Note: the PDK is modified. The flow below ran on IHP SG13G2 with a modified .lib file, in which the cells' delays, pin capacitances and power were randomly rescaled. The results are therefore not those of the original IHP SG13G2. The other PDK files (.lef, .gds, wire RC) are unchanged.

===== src/rtl/multiplier_pkg.sv =====
// Shared types and helpers for the radix-4 Booth multiplier.
//   MULT_W / PROD_W : operand and product widths
//   operand_t       : unsigned operand
//   product_t       : full-width unsigned product
//   booth_digit_e   : recoded radix-4 Booth digit
//   csa_t / csa3    : one 3:2 carry-save compressor stage over product_t
package multiplier_pkg;

  localparam int MULT_W = 16;
  localparam int PROD_W = 2 * MULT_W;

  typedef logic [MULT_W-1:0] operand_t;
  typedef logic [PROD_W-1:0] product_t;

  typedef enum logic [2:0] {
    ZERO,
    POS1,
    POS2,
    NEG1,
    NEG2
  } booth_digit_e;

  typedef struct packed {
    product_t sum;
    product_t carry;
  } csa_t;

  // The carry is pre-shifted into its weight.
  // Bits carried past PROD_W are dropped because the final product always fits.
  function automatic csa_t csa3(product_t a, product_t b, product_t c);
    csa_t r;
    r.sum   = a ^ b ^ c;
    r.carry = ((a & b) | (a & c) | (b & c)) << 1;
    return r;
  endfunction

endpackage


===== src/rtl/multiplier_if.sv =====
// Operand/product bundle between a driver and the multiplier.
//   in1 : multiplicand, unsigned
//   in2 : multiplier, unsigned
//   out : registered product, unsigned
interface multiplier_if;
  import multiplier_pkg::*;

  operand_t in1;
  operand_t in2;
  product_t out;

  modport master (output in1, output in2, input out);
  modport slave  (input in1, input in2, output out);

endinterface


===== src/rtl/multiplier_booth_pp_gen.sv =====
// One radix-4 Booth partial-product generator.
//   mcand_i : multiplicand
//   group_i : overlapping 3-bit group of the zero-extended multiplier
//   digit_o : recoded Booth digit
//   pp_o    : signed partial product, sign-extended to PROD_W and shifted into place
module booth_pp_gen
  import multiplier_pkg::*;
#(
  parameter int SHIFT = 0
) (
  input  operand_t     mcand_i,
  input  logic [2:0]   group_i,
  output booth_digit_e digit_o,
  output product_t     pp_o
);

  product_t mag;
  product_t pp_unshifted;

  always_comb begin
    digit_o = ZERO;
    unique case (group_i)
      3'b000, 3'b111: digit_o = ZERO;
      3'b001, 3'b010: digit_o = POS1;
      3'b011:         digit_o = POS2;
      3'b100:         digit_o = NEG2;
      3'b101, 3'b110: digit_o = NEG1;
      default:        digit_o = ZERO;
    endcase
  end

  always_comb begin
    mag          = '0;
    pp_unshifted = '0;
    case (digit_o)
      POS1, NEG1: mag = product_t'(mcand_i);
      POS2, NEG2: mag = product_t'(mcand_i) << 1;
      default:    mag = '0;
    endcase
    // Negation as a full-width two's complement.
    // The sign extension then comes for free, modulo 2^PROD_W.
    if (digit_o == NEG1 || digit_o == NEG2) begin
      pp_unshifted = ~mag + product_t'(1);
    end else begin
      pp_unshifted = mag;
    end
    pp_o = pp_unshifted << SHIFT;
  end

endmodule


===== src/rtl/multiplier.sv =====
// Unsigned MULT_W x MULT_W -> PROD_W multiplier with one output register.
// The datapath is radix-4 Booth recoding, a 3:2 carry-save tree and one final adder.
//   clk   : clock, rising edge
//   rst_n : asynchronous active-low clear of the product register
//   bus   : in1/in2 operands in, out registered product
module multiplier
  import multiplier_pkg::*;
#(
  parameter int WIDTH = MULT_W
) (
  input  logic         clk,
  input  logic         rst_n,
  multiplier_if.slave  bus
);

  // The multiplier is zero-extended by two bits so that the top digit is never negative.
  // One implicit zero is also placed below the LSB.
  localparam int NUM_PP = (WIDTH + 2) / 2;

  logic [WIDTH+2:0] mplier_pad;
  product_t         pp [NUM_PP];
  booth_digit_e     digit [NUM_PP];

  assign mplier_pad = {2'b00, bus.in2, 1'b0};

  for (genvar i = 0; i < NUM_PP; i++) begin : g_pp
    booth_pp_gen #(.SHIFT(2 * i)) u_pp (
      .mcand_i (bus.in1),
      .group_i (mplier_pad[2*i+2 -: 3]),
      .digit_o (digit[i]),
      .pp_o    (pp[i])
    );
  end

  // Wallace-style reduction of the partial products.
  // The count shrinks 9 -> 6 -> 4 -> 3 -> 2.
  csa_t l1_0, l1_1, l1_2, l2_0, l2_1, l3, l4;

  assign l1_0 = csa3(pp[0], pp[1], pp[2]);
  assign l1_1 = csa3(pp[3], pp[4], pp[5]);
  assign l1_2 = csa3(pp[6], pp[7], pp[8]);
  assign l2_0 = csa3(l1_0.sum, l1_0.carry, l1_1.sum);
  assign l2_1 = csa3(l1_1.carry, l1_2.sum, l1_2.carry);
  assign l3   = csa3(l2_0.sum, l2_0.carry, l2_1.sum);
  assign l4   = csa3(l3.sum, l3.carry, l2_1.carry);

  product_t out_d;
  product_t out_q;

  assign out_d = l4.sum + l4.carry;

  always_ff @(posedge clk or negedge rst_n) begin
    if (!rst_n) begin
      out_q <= '0;
    end else begin
      out_q <= out_d;
    end
  end

  assign bus.out = out_q;

endmodule


===== src/flat_wrapper.sv =====
// flat-port wrapper written by rule: the top's interface ports become plain ports
module multiplier_flat import multiplier_pkg::*;
#(
  parameter int WIDTH = MULT_W
)
  (clk, rst_n, bus_in1, bus_in2, bus_out);
  multiplier_if bus_i ();
  input  logic clk;
  input  logic rst_n;
  input wire logic [$bits(bus_i.in1)-1:0] bus_in1;
  input wire logic [$bits(bus_i.in2)-1:0] bus_in2;
  output wire logic [$bits(bus_i.out)-1:0] bus_out;
  assign bus_i.in1 = bus_in1;
  assign bus_i.in2 = bus_in2;
  assign bus_out = bus_i.out;
  multiplier #(.WIDTH(WIDTH)) u_core (.clk(clk), .rst_n(rst_n), .bus(bus_i));
endmodule

===== config.mk =====
export PLATFORM = ihp-sg13g2
export DESIGN_NAME = multiplier_flat
export DESIGN_NICKNAME = d
export VERILOG_FILES = /design/src/rtl/multiplier_pkg.sv /design/src/rtl/multiplier_if.sv /design/src/rtl/multiplier_booth_pp_gen.sv /design/src/rtl/multiplier.sv /design/src/flat_wrapper.sv
export SDC_FILE = /design/constraint.sdc
export NUM_CORES = 1
export LEC_CHECK = 0
export ABC_AREA = 1
export ABC_CLOCK_PERIOD_IN_PS = 3000
export BUFFER_PORTS_ARGS = -buffer_cell sg13g2_buf_2
export CORE_ASPECT_RATIO = 1.1
export CORE_MARGIN = 24
export CORE_UTILIZATION = 45
export CTS_CLUSTER_SIZE = 8
export DETAILED_ROUTE_END_ITERATION = 8
export GPL_ROUTABILITY_DRIVEN = 0
export LIB_FILES = /design/modified/sg13g2_stdcell_typ_1p20V_25C.lib
export SLEW_MARGIN = 20
export SYNTH_ARGS = -nofsm -noshare
export SYNTH_HDL_FRONTEND = slang
export SYNTH_SLANG_ARGS = --single-unit

===== constraint.sdc =====
create_clock -name clk -period 3 [get_ports clk]
set_input_delay 0.45 -clock clk [delete_from_list [all_inputs] [get_ports clk]]
set_output_delay 0.45 -clock clk [all_outputs]
set_load 0.005 [all_outputs]

===== ihp-sg13g2_excerpts/config.mk =====
# From ihp-sg13g2/config.mk (excerpt)
# A value set with ?= is a default, which the design's own settings replace.
export DONT_USE_CELLS += \
sg13g2_lgcp_1 \
sg13g2_sighold \
sg13g2_slgcp_1 \
sg13g2_dfrbp_2
export CORE_MARGIN ?= 17.5
export PLACE_DENSITY ?= 0.65
export MIN_ROUTING_LAYER    ?= Metal2
export MAX_ROUTING_LAYER    ?= Metal5

===== ihp-sg13g2_excerpts/tech.lef =====
# From ihp-sg13g2/lef/sg13g2_tech.lef (excerpt)
LAYER Metal2
  TYPE ROUTING ;
  DIRECTION VERTICAL ;
  PITCH 0.48 ;
  WIDTH 0.20 ;
END Metal2
LAYER Metal3
  TYPE ROUTING ;
  DIRECTION HORIZONTAL ;
  PITCH 0.42 ;
  WIDTH 0.20 ;
END Metal3
LAYER Metal4
  TYPE ROUTING ;
  DIRECTION VERTICAL ;
  PITCH 0.48 ;
  WIDTH 0.20 ;
END Metal4
LAYER Metal5
  TYPE ROUTING ;
  DIRECTION HORIZONTAL ;
  PITCH 0.42 ;
  WIDTH 0.20 ;
END Metal5
# From ihp-sg13g2/lef/sg13g2_stdcell.lef (excerpt)
SITE CoreSite
  CLASS CORE ;
  SIZE 0.48 BY 3.78 ;
END CoreSite

===== ihp-sg13g2_excerpts/setRC.tcl =====
# From ihp-sg13g2/setRC.tcl (excerpt)
# Resistance in kohm and capacitance in pF, per um of wire. Final timing uses extracted values instead.
set_layer_rc -layer Metal2 -resistance 2.53519E-03 -capacitance 1.69121E-04
set_layer_rc -layer Metal3 -resistance 1.54329E-03 -capacitance 1.82832E-04
set_layer_rc -layer Metal4 -resistance 6.31424E-04 -capacitance 1.66454E-04
set_layer_rc -layer Metal5 -resistance 6.84051E-04 -capacitance 8.57431E-05
set_wire_rc -signal -resistance 2.07259E-03 -capacitance 1.73072E-04
set_wire_rc -clock -resistance 2.48603E-03 -capacitance 1.44812E-04

===== ihp-sg13g2_excerpts/modified/cells.lib =====
/* Modified .lib (not the original IHP SG13G2 values) */
/* An excerpt, not the whole library; the values are the modified ones that the flow read. It holds,
   for a selection of cell families, the type with the most total area after synthesis (run 1). Some
   cells of the worst setup path after layout (run 1) are included. Delay tables are given for some
   arcs of that path, cut to the rows and columns near its slews and loads. Of an arc's conditions,
   only those that set its delay on the path are kept. Further tables are examples, with their first
   few index points only. Everything else is left out. */
/* /design/modified/sg13g2_stdcell_typ_1p20V_25C.lib (modified) */
library (sg13g2_stdcell_typ_1p20V_25C) {
  delay_model : table_lookup;
  capacitive_load_unit (1,pf);
  leakage_power_unit : "1pW";
  time_unit : "1ns";
  voltage_unit : "1V";
  nom_voltage : 1.2;
  power_lut_template (POWER_7x7ds1) {
    variable_1 : input_transition_time;
    variable_2 : total_output_net_capacitance;
  }
  lu_table_template (TIMING_DELAY_7x7ds1) {
    variable_1 : input_net_transition;
    variable_2 : total_output_net_capacitance;
  }
  power_lut_template (passive_POWER_7x1ds1) {
    variable_1 : input_transition_time;
  }
  cell (sg13g2_a21oi_1) {
    area : 9.072;
    pin (Y) {
      direction : "output";
      function : "!((A1*A2)+B1)";
      timing () {
        related_pin : "A1";
        timing_sense : negative_unate;
        timing_type : combinational;
        cell_rise (TIMING_DELAY_7x7ds1) {
          index_1 ("0.0186, 0.0966");
          index_2 ("0.001, 0.0234");
          values ( \
            "0.0417501, 0.159046", \
            "0.0646565, 0.187934" \
          );
        }
      }
    }
    pin (A1) {
      direction : "input";
      capacitance : 0.00385782;
      rise_capacitance : 0.00382198;
      fall_capacitance : 0.00389366;
    }
    pin (A2) {
      direction : "input";
      capacitance : 0.00390335;
      rise_capacitance : 0.00396265;
      fall_capacitance : 0.00384404;
    }
    pin (B1) {
      direction : "input";
      capacitance : 0.00368421;
      rise_capacitance : 0.00377446;
      fall_capacitance : 0.00359397;
    }
  }
  cell (sg13g2_a22oi_1) {
    area : 10.8486;
    cell_leakage_power : 77.7644;
    pin (Y) {
      direction : "output";
      function : "!((A1*A2)+(B1*B2))";
    }
    pin (A1) {
      direction : "input";
      capacitance : 0.00397262;
      rise_capacitance : 0.00394313;
      fall_capacitance : 0.00400211;
    }
    pin (A2) {
      direction : "input";
      capacitance : 0.00396248;
      rise_capacitance : 0.00402824;
      fall_capacitance : 0.00389674;
    }
    pin (B1) {
      direction : "input";
      capacitance : 0.00388847;
      rise_capacitance : 0.00406406;
      fall_capacitance : 0.0037129;
    }
    pin (B2) {
      direction : "input";
      capacitance : 0.0038597;
      rise_capacitance : 0.00394085;
      fall_capacitance : 0.00377856;
    }
  }
  cell (sg13g2_and2_1) {
    area : 9.072;
    cell_leakage_power : 107.336;
    pin (X) {
      direction : "output";
      function : "(A*B)";
      timing () {
        related_pin : "A";
        timing_sense : positive_unate;
        timing_type : combinational;
        cell_rise (TIMING_DELAY_7x7ds1) {
          index_1 ("0.0186, 0.0966");
          index_2 ("0.001, 0.0234, 0.039");
          values ( \
            "0.0570158, 0.116171, 0.153755", \
            "0.084699, 0.144691, 0.18221" \
          );
        }
      }
    }
    pin (A) {
      direction : "input";
      capacitance : 0.00246628;
      rise_capacitance : 0.00246804;
      fall_capacitance : 0.00246452;
    }
    pin (B) {
      direction : "input";
      capacitance : 0.00246004;
      rise_capacitance : 0.00251181;
      fall_capacitance : 0.00240826;
    }
  }
  cell (sg13g2_buf_1) {
    area : 7.2576;
    cell_leakage_power : 76.1187;
    pin (X) {
      direction : "output";
      function : "A";
      timing () {
        related_pin : "A";
        timing_sense : positive_unate;
        timing_type : combinational;
        cell_fall (TIMING_DELAY_7x7ds1) {
          index_1 ("0.0186, 0.0966");
          index_2 ("0.001, 0.0234");
          values ( \
            "0.0447936, 0.0917073", \
            "0.0726591, 0.120816" \
          );
        }
      }
    }
    pin (A) {
      direction : "input";
      capacitance : 0.00208232;
      rise_capacitance : 0.00210931;
      fall_capacitance : 0.00205533;
    }
  }
  cell (sg13g2_dfrbpq_1) {
    area : 48.9888;
    cell_leakage_power : 347.151;
    pin (Q) {
      direction : "output";
      function : "IQ";
      timing () {
        related_pin : "CLK";
        timing_sense : non_unate;
        timing_type : rising_edge;
        cell_rise (TIMING_DELAY_7x7ds1) {
          index_1 ("0.0186, 0.0966, 0.174");
          index_2 ("0.001, 0.0234, 0.039");
          values ( \
            "0.164128, 0.232634, 0.278116", \
            "0.203577, 0.272687, 0.318291", \
            "0.23053, 0.299513, 0.345105" \
          );
        }
      }
    }
    pin (CLK) {
      direction : "input";
      capacitance : 0.00329592;
      rise_capacitance : 0.00353353;
      fall_capacitance : 0.00301871;
      internal_power () {
        rise_power (passive_POWER_7x1ds1) {
          index_1 ("0.0186, 0.0966");
          values ( \
            "0.0184482, 0.017803" \
          );
        }
      }
    }
    pin (D) {
      direction : "input";
      capacitance : 0.00168935;
      rise_capacitance : 0.00167734;
      fall_capacitance : 0.00170137;
    }
    pin (RESET_B) {
      direction : "input";
      capacitance : 0.00605313;
      rise_capacitance : 0.00606494;
      fall_capacitance : 0.00604327;
    }
    ff (IQ,IQN) {
      clear : "RESET_B'";
      clocked_on : "CLK";
      next_state : "D";
    }
  }
  cell (sg13g2_inv_1) {
    area : 5.4432;
    cell_leakage_power : 40.322;
    pin (Y) {
      direction : "output";
      function : "!(A)";
      timing () {
        related_pin : "A";
        timing_sense : negative_unate;
        timing_type : combinational;
        cell_rise (TIMING_DELAY_7x7ds1) {
          index_1 ("0.0186, 0.0966, 0.174");
          index_2 ("0.001, 0.0234");
          values ( \
            "0.0150122, 0.0619747", \
            "0.0290784, 0.0929867", \
            "0.0361053, 0.117552" \
          );
        }
      }
    }
    pin (A) {
      direction : "input";
      capacitance : 0.00306817;
      rise_capacitance : 0.00312354;
      fall_capacitance : 0.00301281;
    }
  }
  cell (sg13g2_nand2_1) {
    area : 7.2576;
    cell_leakage_power : 56.0595;
    pin (Y) {
      direction : "output";
      function : "!(A*B)";
    }
    pin (A) {
      direction : "input";
      capacitance : 0.0026262;
      rise_capacitance : 0.00266415;
      fall_capacitance : 0.00258824;
    }
    pin (B) {
      direction : "input";
      capacitance : 0.00271009;
      rise_capacitance : 0.00281739;
      fall_capacitance : 0.00260278;
    }
  }
  cell (sg13g2_nand2_2) {
    area : 10.8864;
    pin (Y) {
      direction : "output";
      function : "!(A*B)";
      timing () {
        related_pin : "A";
        timing_sense : negative_unate;
        timing_type : combinational;
        cell_fall (TIMING_DELAY_7x7ds1) {
          index_1 ("0.0186, 0.0966");
          index_2 ("0.001, 0.0468, 0.078");
          values ( \
            "0.0258159, 0.119493, 0.181336", \
            "0.0452577, 0.157993, 0.220588" \
          );
        }
      }
    }
    pin (A) {
      direction : "input";
      capacitance : 0.00508837;
      rise_capacitance : 0.00517264;
      fall_capacitance : 0.00500412;
    }
    pin (B) {
      direction : "input";
      capacitance : 0.00519895;
      rise_capacitance : 0.0054166;
      fall_capacitance : 0.00498129;
    }
  }
  cell (sg13g2_nor2_1) {
    area : 7.2576;
    cell_leakage_power : 42.291;
    pin (Y) {
      direction : "output";
      function : "!(A+B)";
      internal_power () {
        related_pin : "B";
        rise_power (POWER_7x7ds1) {
          index_1 ("0.0186, 0.0966, 0.174");
          index_2 ("0.001, 0.0234, 0.039");
          values ( \
            "0.00234026, 0.00277798, 0.00278061", \
            "0.00225287, 0.00251261, 0.00254983", \
            "0.00241431, 0.00248944, 0.00250939" \
          );
        }
      }
    }
    pin (A) {
      direction : "input";
      capacitance : 0.00380085;
      rise_capacitance : 0.00376523;
      fall_capacitance : 0.00383647;
    }
    pin (B) {
      direction : "input";
      capacitance : 0.00364882;
      rise_capacitance : 0.00374096;
      fall_capacitance : 0.00355668;
    }
  }
  cell (sg13g2_nor3_2) {
    area : 16.3296;
    pin (Y) {
      direction : "output";
      function : "!(A+B+C)";
      timing () {
        related_pin : "C";
        timing_sense : negative_unate;
        timing_type : combinational;
        cell_rise (TIMING_DELAY_7x7ds1) {
          index_1 ("0.0186, 0.0966, 0.174");
          index_2 ("0.001, 0.0468");
          values ( \
            "0.0333345, 0.182539", \
            "0.0500597, 0.203644", \
            "0.0603296, 0.225683" \
          );
        }
      }
    }
    pin (A) {
      direction : "input";
      capacitance : 0.00719961;
      rise_capacitance : 0.00711739;
      fall_capacitance : 0.00728184;
    }
    pin (B) {
      direction : "input";
      capacitance : 0.00718975;
      rise_capacitance : 0.00718769;
      fall_capacitance : 0.0071918;
    }
    pin (C) {
      direction : "input";
      capacitance : 0.00696481;
      rise_capacitance : 0.00717894;
      fall_capacitance : 0.00675067;
    }
  }
  cell (sg13g2_o21ai_1) {
    area : 9.072;
    cell_leakage_power : 105.111;
    pin (Y) {
      direction : "output";
      function : "!((A1+A2)*B1)";
      timing () {
        related_pin : "B1";
        timing_sense : negative_unate;
        timing_type : combinational;
        when : "(!A1 * A2)";
        cell_fall (TIMING_DELAY_7x7ds1) {
          index_1 ("0.0186, 0.0966");
          index_2 ("0.001, 0.0234");
          values ( \
            "0.024426, 0.100337", \
            "0.041055, 0.131924" \
          );
        }
      }
    }
    pin (A1) {
      direction : "input";
      capacitance : 0.00424815;
      rise_capacitance : 0.00436487;
      fall_capacitance : 0.00413144;
    }
    pin (A2) {
      direction : "input";
      capacitance : 0.00420916;
      rise_capacitance : 0.0044447;
      fall_capacitance : 0.00397361;
    }
    pin (B1) {
      direction : "input";
      capacitance : 0.00404413;
      rise_capacitance : 0.00415752;
      fall_capacitance : 0.00393075;
    }
  }
  cell (sg13g2_or2_1) {
    area : 9.072;
    cell_leakage_power : 75.8307;
    pin (X) {
      direction : "output";
      function : "(A+B)";
      timing () {
        related_pin : "A";
        timing_sense : positive_unate;
        timing_type : combinational;
        cell_rise (TIMING_DELAY_7x7ds1) {
          index_1 ("0.0186, 0.0966");
          index_2 ("0.001, 0.0234");
          values ( \
            "0.062567, 0.135799", \
            "0.103819, 0.177631" \
          );
        }
      }
    }
    pin (A) {
      direction : "input";
      capacitance : 0.00318469;
      rise_capacitance : 0.0031725;
      fall_capacitance : 0.00319687;
    }
    pin (B) {
      direction : "input";
      capacitance : 0.00296328;
      rise_capacitance : 0.00303016;
      fall_capacitance : 0.0028964;
    }
  }
  cell (sg13g2_xnor2_1) {
    area : 14.5152;
    cell_leakage_power : 142.18;
    pin (Y) {
      direction : "output";
      function : "!(A^B)";
      timing () {
        related_pin : "B";
        timing_sense : non_unate;
        timing_type : combinational;
        cell_rise (TIMING_DELAY_7x7ds1) {
          index_1 ("0.0186, 0.0966, 0.174");
          index_2 ("0.001, 0.0234");
          values ( \
            "0.0381834, 0.14597", \
            "0.0611057, 0.175141", \
            "0.0754816, 0.202903" \
          );
        }
      }
      internal_power () {
        related_pin : "B";
        rise_power (POWER_7x7ds1) {
          index_1 ("0.0186, 0.0966");
          index_2 ("0.001, 0.0234, 0.039");
          values ( \
            "0.0120115, 0.0119616, 0.0116891", \
            "0.0115024, 0.0117404, 0.0116826" \
          );
        }
      }
    }
    pin (A) {
      direction : "input";
      capacitance : 0.00505961;
      rise_capacitance : 0.00508948;
      fall_capacitance : 0.00502974;
    }
    pin (B) {
      direction : "input";
      capacitance : 0.00457948;
      rise_capacitance : 0.00459865;
      fall_capacitance : 0.00456031;
    }
  }
}

Results with the modified .lib:
# Cells and area after synthesis (run 1), for the excerpt's cell types

Instances and area:

| library cell                  | number | area of all instances (µm²) |
|---|---|---|
| xnor2_1                       | 228    | 3,309.5 |
| nor2_1                        | 412    | 2,990.1 |
| dfrbpq_1                      | 32     | 1,567.6 |
| a22oi_1                       | 106    | 1,150.0 |
| inv_1                         | 185    | 1,007.0 |
| nand2_1                       | 128    | 929.0 |
| a21oi_1                       | 62     | 562.5 |
| o21ai_1                       | 62     | 562.5 |
| nand2_2                       | 45     | 489.9 |
| and2_1                        | 40     | 362.9 |
| buf_1                         | 48     | 348.4 |
| nor3_2                        | 20     | 326.6 |
| or2_1                         | 1      | 9.1 |
| types not in the excerpt (23) | 476    | 5,519.4 |
| total                         | 1,845  | 19,134.3 |

# Cell delays on the worst setup path of the routed design (run 1)

Extracted parasitics: loads include the wires, and delays are computed at the effective capacitance, not at the whole load.

Path type: input to register
Arrival at the input port: 0.4500 ns

Arcs:

| library cell   | pins    | edges        | input wire delay (ns) | input slew (ns) | fanout | output load (pF) | cell delay (ns) |
|---|---|---|---|---|---|---|---|
| buf_4          | A -> X  | rise -> rise | 0.0002                | 0.0004          | 5      | 0.0336           | 0.0742 |
| nand2_2        | A -> Y  | rise -> fall | 0.0005                | 0.0407          | 3      | 0.0158           | 0.0633 |
| nand2_2        | A -> Y  | fall -> rise | 0.0002                | 0.0558          | 2      | 0.0106           | 0.0424 |
| o21ai_1        | B1 -> Y | rise -> fall | 0.0000                | 0.0345          | 1      | 0.0037           | 0.0374 |
| buf_2          | A -> X  | fall -> fall | 0.0000                | 0.0353          | 3      | 0.0198           | 0.0799 |
| buf_2          | A -> X  | fall -> fall | 0.0003                | 0.0360          | 2      | 0.0078           | 0.0666 |
| o21ai_1        | A1 -> Y | fall -> rise | 0.0000                | 0.0217          | 2      | 0.0148           | 0.1317 |
| nor3_2         | B -> Y  | rise -> fall | 0.0003                | 0.1418          | 2      | 0.0169           | 0.0656 |
| buf_1          | A -> X  | fall -> fall | 0.0004                | 0.0424          | 1      | 0.0029           | 0.0573 |
| buf_1          | A -> X  | fall -> fall | 0.0000                | 0.0172          | 2      | 0.0098           | 0.0628 |
| a21oi_1        | A1 -> Y | fall -> rise | 0.0001                | 0.0332          | 2      | 0.0130           | 0.1094 |
| xnor2_1        | B -> Y  | rise -> rise | 0.0002                | 0.1390          | 1      | 0.0085           | 0.1095 |
| (+20 left out) | n/a     | n/a          | n/a                   | n/a             | n/a    | n/a              | n/a |
| nor3_2         | C -> Y  | fall -> rise | 0.0002                | 0.0262          | 2      | 0.0114           | 0.0688 |
| nor2b_2        | A -> Y  | rise -> fall | 0.0001                | 0.0755          | 2      | 0.0174           | 0.0439 |
| nor3_2         | C -> Y  | fall -> rise | 0.0003                | 0.0318          | 1      | 0.0102           | 0.0662 |
| nor2_2         | A -> Y  | rise -> fall | 0.0001                | 0.0703          | 2      | 0.0137           | 0.0444 |
| nor2b_2        | A -> Y  | fall -> rise | 0.0003                | 0.0294          | 1      | 0.0085           | 0.0405 |
| nor2_2         | B -> Y  | rise -> fall | 0.0001                | 0.0380          | 2      | 0.0138           | 0.0310 |
| nor2_2         | B -> Y  | fall -> rise | 0.0003                | 0.0316          | 2      | 0.0182           | 0.0635 |
| nor3_2         | A -> Y  | rise -> fall | 0.0002                | 0.0655          | 1      | 0.0083           | 0.0394 |
| nor2b_2        | A -> Y  | fall -> rise | 0.0001                | 0.0302          | 2      | 0.0159           | 0.0566 |
| nor2_2         | A -> Y  | rise -> fall | 0.0001                | 0.0586          | 1      | 0.0088           | 0.0351 |
| nor2b_2        | A -> Y  | fall -> rise | 0.0001                | 0.0226          | 1      | 0.0050           | 0.0316 |
| nor2_1         | B -> Y  | rise -> fall | 0.0000                | 0.0284          | 1      | 0.0025           | 0.0204 |

Data arrival time: 3.2318 ns
Data required time: 3.0335 ns
Setup slack: -0.1984 ns

Results with the modified .lib:
==> results.ini, run 1 <==
[routing]
drtPass1Iterations=4
drc=0
wl_metal3_mm=18.9
ant_nets=0
vias=12945
drt_iter0_drc=610
wl_per_cell_um=17.5
drt-total-wl_mm=45.6
routed_via_density=4.97
wl_metal2_mm=24.9
metal4_length_mm=1.74

[synthesis]
ys_seq_area_share_pct=8.19
syn_area_per_cell_um2=10.4
synthCells=1845
synth_seq_cells=32
synth_top_area_share_pct=17.3
synth-main-ff-cell=dfrbpq_1
synth_area_leaders=xnor2_1 (17%), nor2_1 (16%), dfrbpq_1 (8.2%)
yosys.cell_types.count=36
synth_area_um2=19100
yosysTopAreaCell=xnor2_1
syn_nets=1879
ys_warn_count=1

[clocking]
cts_tree=built
cts_made_buffers=9
clock_sinks=32
cts_root_buffer=buf_8
htreeDepth=3
cts_buffer_depth=2
cts-hold-fix-buffers=0
clkTransAtPathRegs_ns=0.03

[setup_path]
endpoint_kind=flop
cp.required_ns=3.03
critPathKind=in -> reg
crit_fanout=5
critPathMostFrequentCell=nor2b_2
startpoint=bus_in2[5]
cp_slowest_cell=o21ai_1
crit_path_start_kind=input port
critPathMaxStageDelay_ns=0.13
cp.arrival_ns=3.23
crit_end=u_core.bus.out[30]

[power_and_ir_drop]
power_density_nw_per_um2=596
ir_worst_vdd_mv=24.1
power.leakage_nw=627
power_mw=15.2

[hold_path]
min_path_type=in -> reg

[sta]
fin_ws_ns=-0.198
min_period_ns=3.20
slew_headroom_pct=88.9
drv_slew=0
setup_viol=8
worst_pin_slew_ns=0.279
fmax_mhz=313
finalHoldViolations=0
drv_fanout=0
period_share_pct=107
rsz0062_at_grt=true
whs_ns=0.486

[cells_and_area]
design_area_um2=25500
area_growth_pct=33.2
largest_register_ff_count=32
fillers=2463
antenna_cells=0
drive_gt1_share_pct=17.7
layout.nets=2641
fin_util_pct=61.3

[floorplan]
dieArea_um2=64700
num_io_pins=66
start_util_pct=46.1
rows=56
core_region_area_um2=41600
die_h_um=264
num_tap_cells=0
die_w_um=245

[placed_design]
placed_area_um2=24100
dp_slack_ns=-0.393
port_buffers=65
place_hpwl_mm=38.5

[outcome]
status=finished with violations
violations=setup timing

[grt]
grt_pass1_wl_mm=72.8
grt_max_degree=9
grt_use_total_pct=9.34
antenna_found_initial=0
gr-total-overflow=0
grt_pass1_vias=12462

[run]
maxCapViolCount=0

==> cell usage after synthesis (4+ instances only) <==
library cell / count
a21o_1: 5
a21oi_1: 62
a21oi_2: 13
a22oi_1: 106
and2_1: 40
buf_1: 48
buf_2: 21
buf_4: 10
buf_8: 10
dfrbpq_1: 32
inv_1: 185
inv_2: 13
inv_4: 4
nand2_1: 128
nand2_2: 45
nand2b_1: 18
nand2b_2: 6
nand3_1: 15
nor2_1: 412
nor2_2: 46
nor2b_1: 104
nor2b_2: 53
nor3_1: 55
nor3_2: 20
o21ai_1: 62
xnor2_1: 228
xor2_1: 89
==> layer usage <==
| layer | track usage (%) | share of wire (%) |
|---|---|---|
| Metal5 | 0 | 0 |
| Metal4 | 0.168 | 3.8 |
| Metal3 | 14.6 | 41 |
| Metal2 | 23.5 | 55 |
==> cell usage in the layout (no fill, tap or decap), types with 80 or more instances in the layout <==
cell type and instances:
buf_1 708, nor2_1 370, xnor2_1 228, inv_1 178, buf_2 114, nand2_1 111
a22oi_1 106, xor2_1 89, nor2_2 88, nor2b_1 80
==> worst min path at each step <==
stage	startpoint	to	slack [ns]	cells past startpoint
5_1_grt	bus_in2[0]	u_core.bus.out[0]	0.48	4
3_3_place_gp	bus_in1[0]	u_core.bus.out[0]	0.67	4
4_1_cts	bus_in1[0]	u_core.bus.out[0]	0.47	4
3_5_place_dp	u_core.bus.out[3]	bus_out[3]	0.67	1
2_1_floorplan	rst_n	u_core.bus.out[0]	0.55	0
6_report	bus_in1[0]	u_core.bus.out[0]	0.49	4
==> metrics by stage <==
| stage | TNS [ns] | std cells |
|---|---|---|
| 6_report | -0.980 | 2605 |
| 4_1_cts | -0.552 | 2595 |
| 2_1_floorplan | -0.143 | 1845 |
| 5_1_grt | -3.21 | 2605 |
| 3_5_place_dp | -2.62 | 2514 |
| 3_3_place_gp | -1.58 | 2514 |
==> cell type report <==
cell class | instances | area, um2 | area share, %
flip-flops and latches | 32 | 1570 | 6.15
repair buffers | 842 | 6690 | 26.2
multi-input cells | 1520 | 15900 | 62.2
inverters | 202 | 1160 | 4.54
clock buffers | 9 | 212 | 0.833
==> timing repair <==
action,in CTS,in global routing
resized for setup,58,64
setup buffers,74,27
pin swaps,74,64
endpoints found under the setup margin,7,14
==> kinds of logic (layout without fill, tap and decap cells) <==
group / after synthesis / count (layout) / synth area share (%)
AND/OR/NAND/NOR: 955 / 955 / 43.3
XOR/XNOR: 317 / 317 / 24.0
buffers and inverters: 293 / 1053 / 11.3
AO/OA/AOI/OAI: 248 / 248 / 13.2
flip-flops: 32 / 32 / 8.19
==> where the power goes <==
part	switching (mW)	internal, mW
clock	0.168	0.298
combinational	5.56	7.08
sequential	0.0272	2.06
==> worst max-delay path, delay by kind of cell <==
family	cells	cell delay [ns]
compound gates	5	0.46
xor+xnor	4	0.39
buf+inv	8	0.56
simple gates	27	1.37
No activity file was read; power rests on OpenSTA's default activity.
==> run 2, diff against run 1 <==
==> constraint.sdc (replaced) <==
create_clock -name clk -period 3 [get_ports clk]
set_input_delay 0.6 -clock clk [delete_from_list [all_inputs] [get_ports clk]]
set_output_delay 0.6 -clock clk [all_outputs]
set_load 0.005 [all_outputs]
Results with the modified .lib:
==> results.ini, run 2 (synthesis results as in run 1) <==
[cells_and_area]
mostFrequentLayoutCells=buf_1 (769), nor2_1 (362), xnor2_1 (228), inv_1 (180), buf_2 (123)
final_common_cell=buf_1
fin_cells=2677
antenna_cells=0
drive_gt1_share_pct=17.9
fin_util_pct=62.9
largest_register_ff_count=32
area_growth_pct=36.5
layout.nets=2713

[floorplan]
rows=56
start_util_pct=46.1
num_io_pins=66
core_region_area_um2=41600
num_tap_cells=0
dieArea_um2=64700
die_h_um=264
die_w_um=245

[power_and_ir_drop]
p_sw_share_pct=37.2
switching_power_mw=6.07
power.leakage_nw=612
clkPwrFrac_pct=2.9
ir_worst_vdd_mv=21.8
power_density_nw_per_um2=624
p_int_mw=10.2
combPwrFrac_pct=84.3
power_frac_seq_pct=12.8

[sta]
worst_pin_slew_ns=0.282
rsz0062_at_grt=true
fmax_mhz=285
drv_slew=0
drv_fanout=0
min_period_ns=3.51
fin_ws_ns=-0.506
setup_viol=14
whs_ns=0.628
finalHoldViolations=0
period_share_pct=117
slew_headroom_pct=88.8

[routing]
ant_nets=0
routed_via_density=4.94
drt_iter0_drc=611
metal4_length_mm=2.07
wl_metal2_mm=25.7
wl_metal3_mm=18.8
wl_per_cell_um=17.4
vias=13228
drt-total-wl_mm=46.6
drc=0
drtPass1Iterations=5

[grt]
grt_pass1_wl_mm=72.7
antenna_found_initial=0
grt_max_degree=9
grt_use_total_pct=9.27
gr-total-overflow=0
grt_pass1_vias=12244

[clocking]
cts_root_buffer=buf_8
cts-hold-fix-buffers=0
clock_sinks=32
clkTransAtPathRegs_ns=0.03
cts_buffer_depth=2
cts_tree=built
cts_made_buffers=9
htreeDepth=3

[setup_path]
crit_path_start_kind=input port
crit_fanout=4
critPathKind=in -> reg
cp.arrival_ns=3.52
critPathMostFrequentCell=buf_1
endpoint_kind=flop
cp.required_ns=3.02
cp_slowest_cell=nand3_1
critPathMaxStageDelay_ns=0.13

[placed_design]
port_buffers=65
numPlacedInstances=2537
place_hpwl_mm=38.8
dp_slack_ns=-0.539

[outcome]
status=finished with violations
violations=setup timing

[hold_path]
min_path_type=in -> reg

[run]
maxCapViolCount=0

[run 2: changes by cell type in the layout (fill, tap and decap cells not counted), moves of 3 or more]
cell / delta
and2_1: -5
nor2_1: -8
buf_2: +9
a21oi_1: -3
nor2b_1: +3
nor2_2: +8
and2_2: +5
nor2b_2: -3
a21oi_2: +3
buf_1: +61
[run 2: worst max-delay path, delay by kind of cell]
| family | cells | cell delay [ns] |
|---|---|---|
| AND/OR/NAND/NOR | 12 | 0.87 |
| XOR/XNOR | 5 | 0.41 |
| buffers and inverters | 27 | 1.62 |
[run 2: routing by layer]
metal	share of wire [%]	vias up	global-route usage, %
Metal2	55	5454	23.7
Metal5	0.0064	-	0
Metal3	40	336	14.3
Metal1	-	7436	-
Metal4	4.4	2	0.0738
[run 2: final cells by class]
class / instances / area (um2)
multi-input combinational: 1520 / 15900
fill: 2424 / 15400
sequential: 32 / 1570
clock buffer: 9 / 212
inverter: 202 / 1150
timing repair buffer: 914 / 7310
[run 2: metrics by stage]
stage                     power, mW  instance area [um2]  setup TNS (ns)
final                          16.3                26100           -3.82
after floorplan                10.4                19300          -0.929
after detailed placement       13.8                24300           -4.64
after global placement         13.5                24300           -3.71
after global routing           17.6                26100           -6.73
after CTS                      15.2                25400           -2.02
[run 2: worst paths after layout]
path | start | end | depth (start not counted)
max in group asynchronous | rst_n | u_core.bus.out[10] | 3
max | bus_in1[0] | u_core.bus.out[7] | 44
min | bus_in2[0] | u_core.bus.out[0] | 4
min in group asynchronous | rst_n | u_core.bus.out[22] | 1
[run 2: repair_timing]
action / 4_1_cts / 5_1_grt
endpoints found under the setup margin: 10 / 14
hold endpoints to repair: 0 / 0
setup buffers: 64 / 68
resized for setup: 63 / 71
pin swaps: 43 / 56
[run 2: power groups by stage]
| stage | Combinational [mW] | Clock, mW | Sequential [mW] |
|---|---|---|---|
| after floorplan | 8.27 | 0 | 2.11 |
| after global placement | 11.4 | 0 | 2.10 |
| after detailed placement | 11.7 | 0 | 2.10 |
| after CTS | 12.6 | 0.482 | 2.09 |
| after global routing | 15.0 | 0.506 | 2.10 |
| final | 13.7 | 0.469 | 2.09 |
==> run 3, diff against run 2 <==
- REMOVE_ABC_BUFFERS: not set -> 1
Results with the modified .lib:
==> results.ini, run 3 (synthesis results as in run 1) <==
[sta]
drv_fanout=0
rsz0062_at_grt=true
setup_tns_ns=-2.66
whs_ns=0.659
min_period_ns=3.36
worst_pin_slew_ns=0.244
setup_viol=12
fin_ws_ns=-0.360
finalHoldViolations=0
fmax_mhz=298
drv_slew=0
slew_headroom_pct=90.3
period_share_pct=112

[power_and_ir_drop]
ir_worst_vdd_mv=27.2
combPwrFrac_pct=83.6
power.leakage_nw=616
p_int_mw=9.74
clkPwrFrac_pct=2.9
power_density_nw_per_um2=601
switching_power_mw=5.86
power_mw=15.6
p_sw_share_pct=37.6
power_frac_seq_pct=13.5

[clocking]
cts_root_buffer=buf_8
cts_tree=built
clkTransAtPathRegs_ns=0.03
cts_buffer_depth=2
cts-hold-fix-buffers=0
clock_sinks=32
cts_made_buffers=9
htreeDepth=3

[routing]
routed_via_density=5.07
vias=13380
drt_iter0_drc=709
ant_nets=0
wl_per_cell_um=17.8
drt-total-wl_mm=47.0
drc=0
drtPass1Iterations=4

[floorplan]
die_w_um=245
core_region_area_um2=41600
num_io_pins=66
rows=56
num_tap_cells=0
start_util_pct=46.1
dieArea_um2=64700
die_h_um=264

[grt]
grt_pass1_wl_mm=74.4
grt_use_total_pct=9.48
grt_max_degree=9
gr-total-overflow=0
grt_pass1_vias=12601
antenna_found_initial=0

[setup_path]
cp.required_ns=3.02
cp.arrival_ns=3.38
crit_fanout=6
startpoint=bus_in2[3]
endpoint_kind=flop
critPathKind=in -> reg
crit_end=u_core.bus.out[29]
critPathMaxStageDelay_ns=0.16
cp_slowest_cell=nor4_2
critPathMostFrequentCell=nor2b_2
crit_path_start_kind=input port

[placed_design]
numPlacedInstances=2538
place_hpwl_mm=39.6
port_buffers=65

[cells_and_area]
antenna_cells=0
area_growth_pct=35.7
largest_register_ff_count=32
layout.nets=2677
multi_input_area_um2=16000
regArea_um2=1570
drive_gt1_share_pct=19.5
fin_cells=2641
fillers=2409
final_common_cell=buf_1
mostFrequentLayoutCells=buf_1 (717), nor2_1 (361), xnor2_1 (228), inv_1 (181), buf_2 (134)
fin_util_pct=62.5

[outcome]
status=finished with violations
violations=setup timing

[hold_path]
min_path_type=in -> reg

[run]
maxCapViolCount=0

run 3: how the worst min path moves through the flow:
stage	startpoint	endpoint	slack, ns	cells after the start
4_1_cts	bus_in1[0]	u_core.bus.out[0]	0.63	4
3_3_place_gp	u_core.bus.out[17]	bus_out[17]	0.82	1
6_report	bus_in2[0]	u_core.bus.out[0]	0.66	4
5_1_grt	bus_in2[0]	u_core.bus.out[0]	0.63	4
3_5_place_dp	bus_in1[0]	u_core.bus.out[0]	0.82	4
2_1_floorplan	bus_in2[0]	u_core.bus.out[0]	0.68	2
run 3: power groups by stage:
stage	combinational (mW)	clock, mW	sequential [mW]
after global placement	11.2	0	2.11
after floorplan	8.00	0	2.11
after detailed placement	11.5	0	2.11
after CTS	12.2	0.467	2.10
final	13.0	0.452	2.10
after global routing	14.3	0.492	2.11
run 3: metrics by stage:
stage / area [um2] / setup WS, ns
6_report: 26000 / -0.360
5_1_grt: 26000 / -0.563
4_1_cts: 25100 / -0.265
3_5_place_dp: 24100 / -0.586
3_3_place_gp: 24100 / -0.438
2_1_floorplan: 18100 / -0.348
run 3: routing by layer:
layer,vias up,share of wire (%),wire [um],GRT usage (%)
Metal5,-,0.053,25,0
Metal4,3,5.7,2670,0.208
Metal3,412,41,19200,14.7
Metal2,5611,53,25100,23.9
Metal1,7354,-,-,-
run 3: layout make-up:
type | instances | area share (%)
Multi-Input combinational cell | 1520 | 61.6
Timing Repair Buffer | 878 | 27.1
Sequential cell | 32 | 6.04
Inverter | 202 | 4.45
Clock buffer | 9 | 0.818
run 3: critical path, delay by kind of cell:
kind | cells | cell delay [ns]
buffers and inverters | 9 | 0.54
and+or+nand+nor | 23 | 1.38
xor gates and xnor gates | 7 | 0.72
AOI/OAI and AO/OA | 2 | 0.15
run 3: repair_timing:
item                                    4_1_cts  5_1_grt
setup buffers                                55       49
gates resized for setup                      65      120
pin swaps                                    59      117
endpoints found under the setup margin       13       15
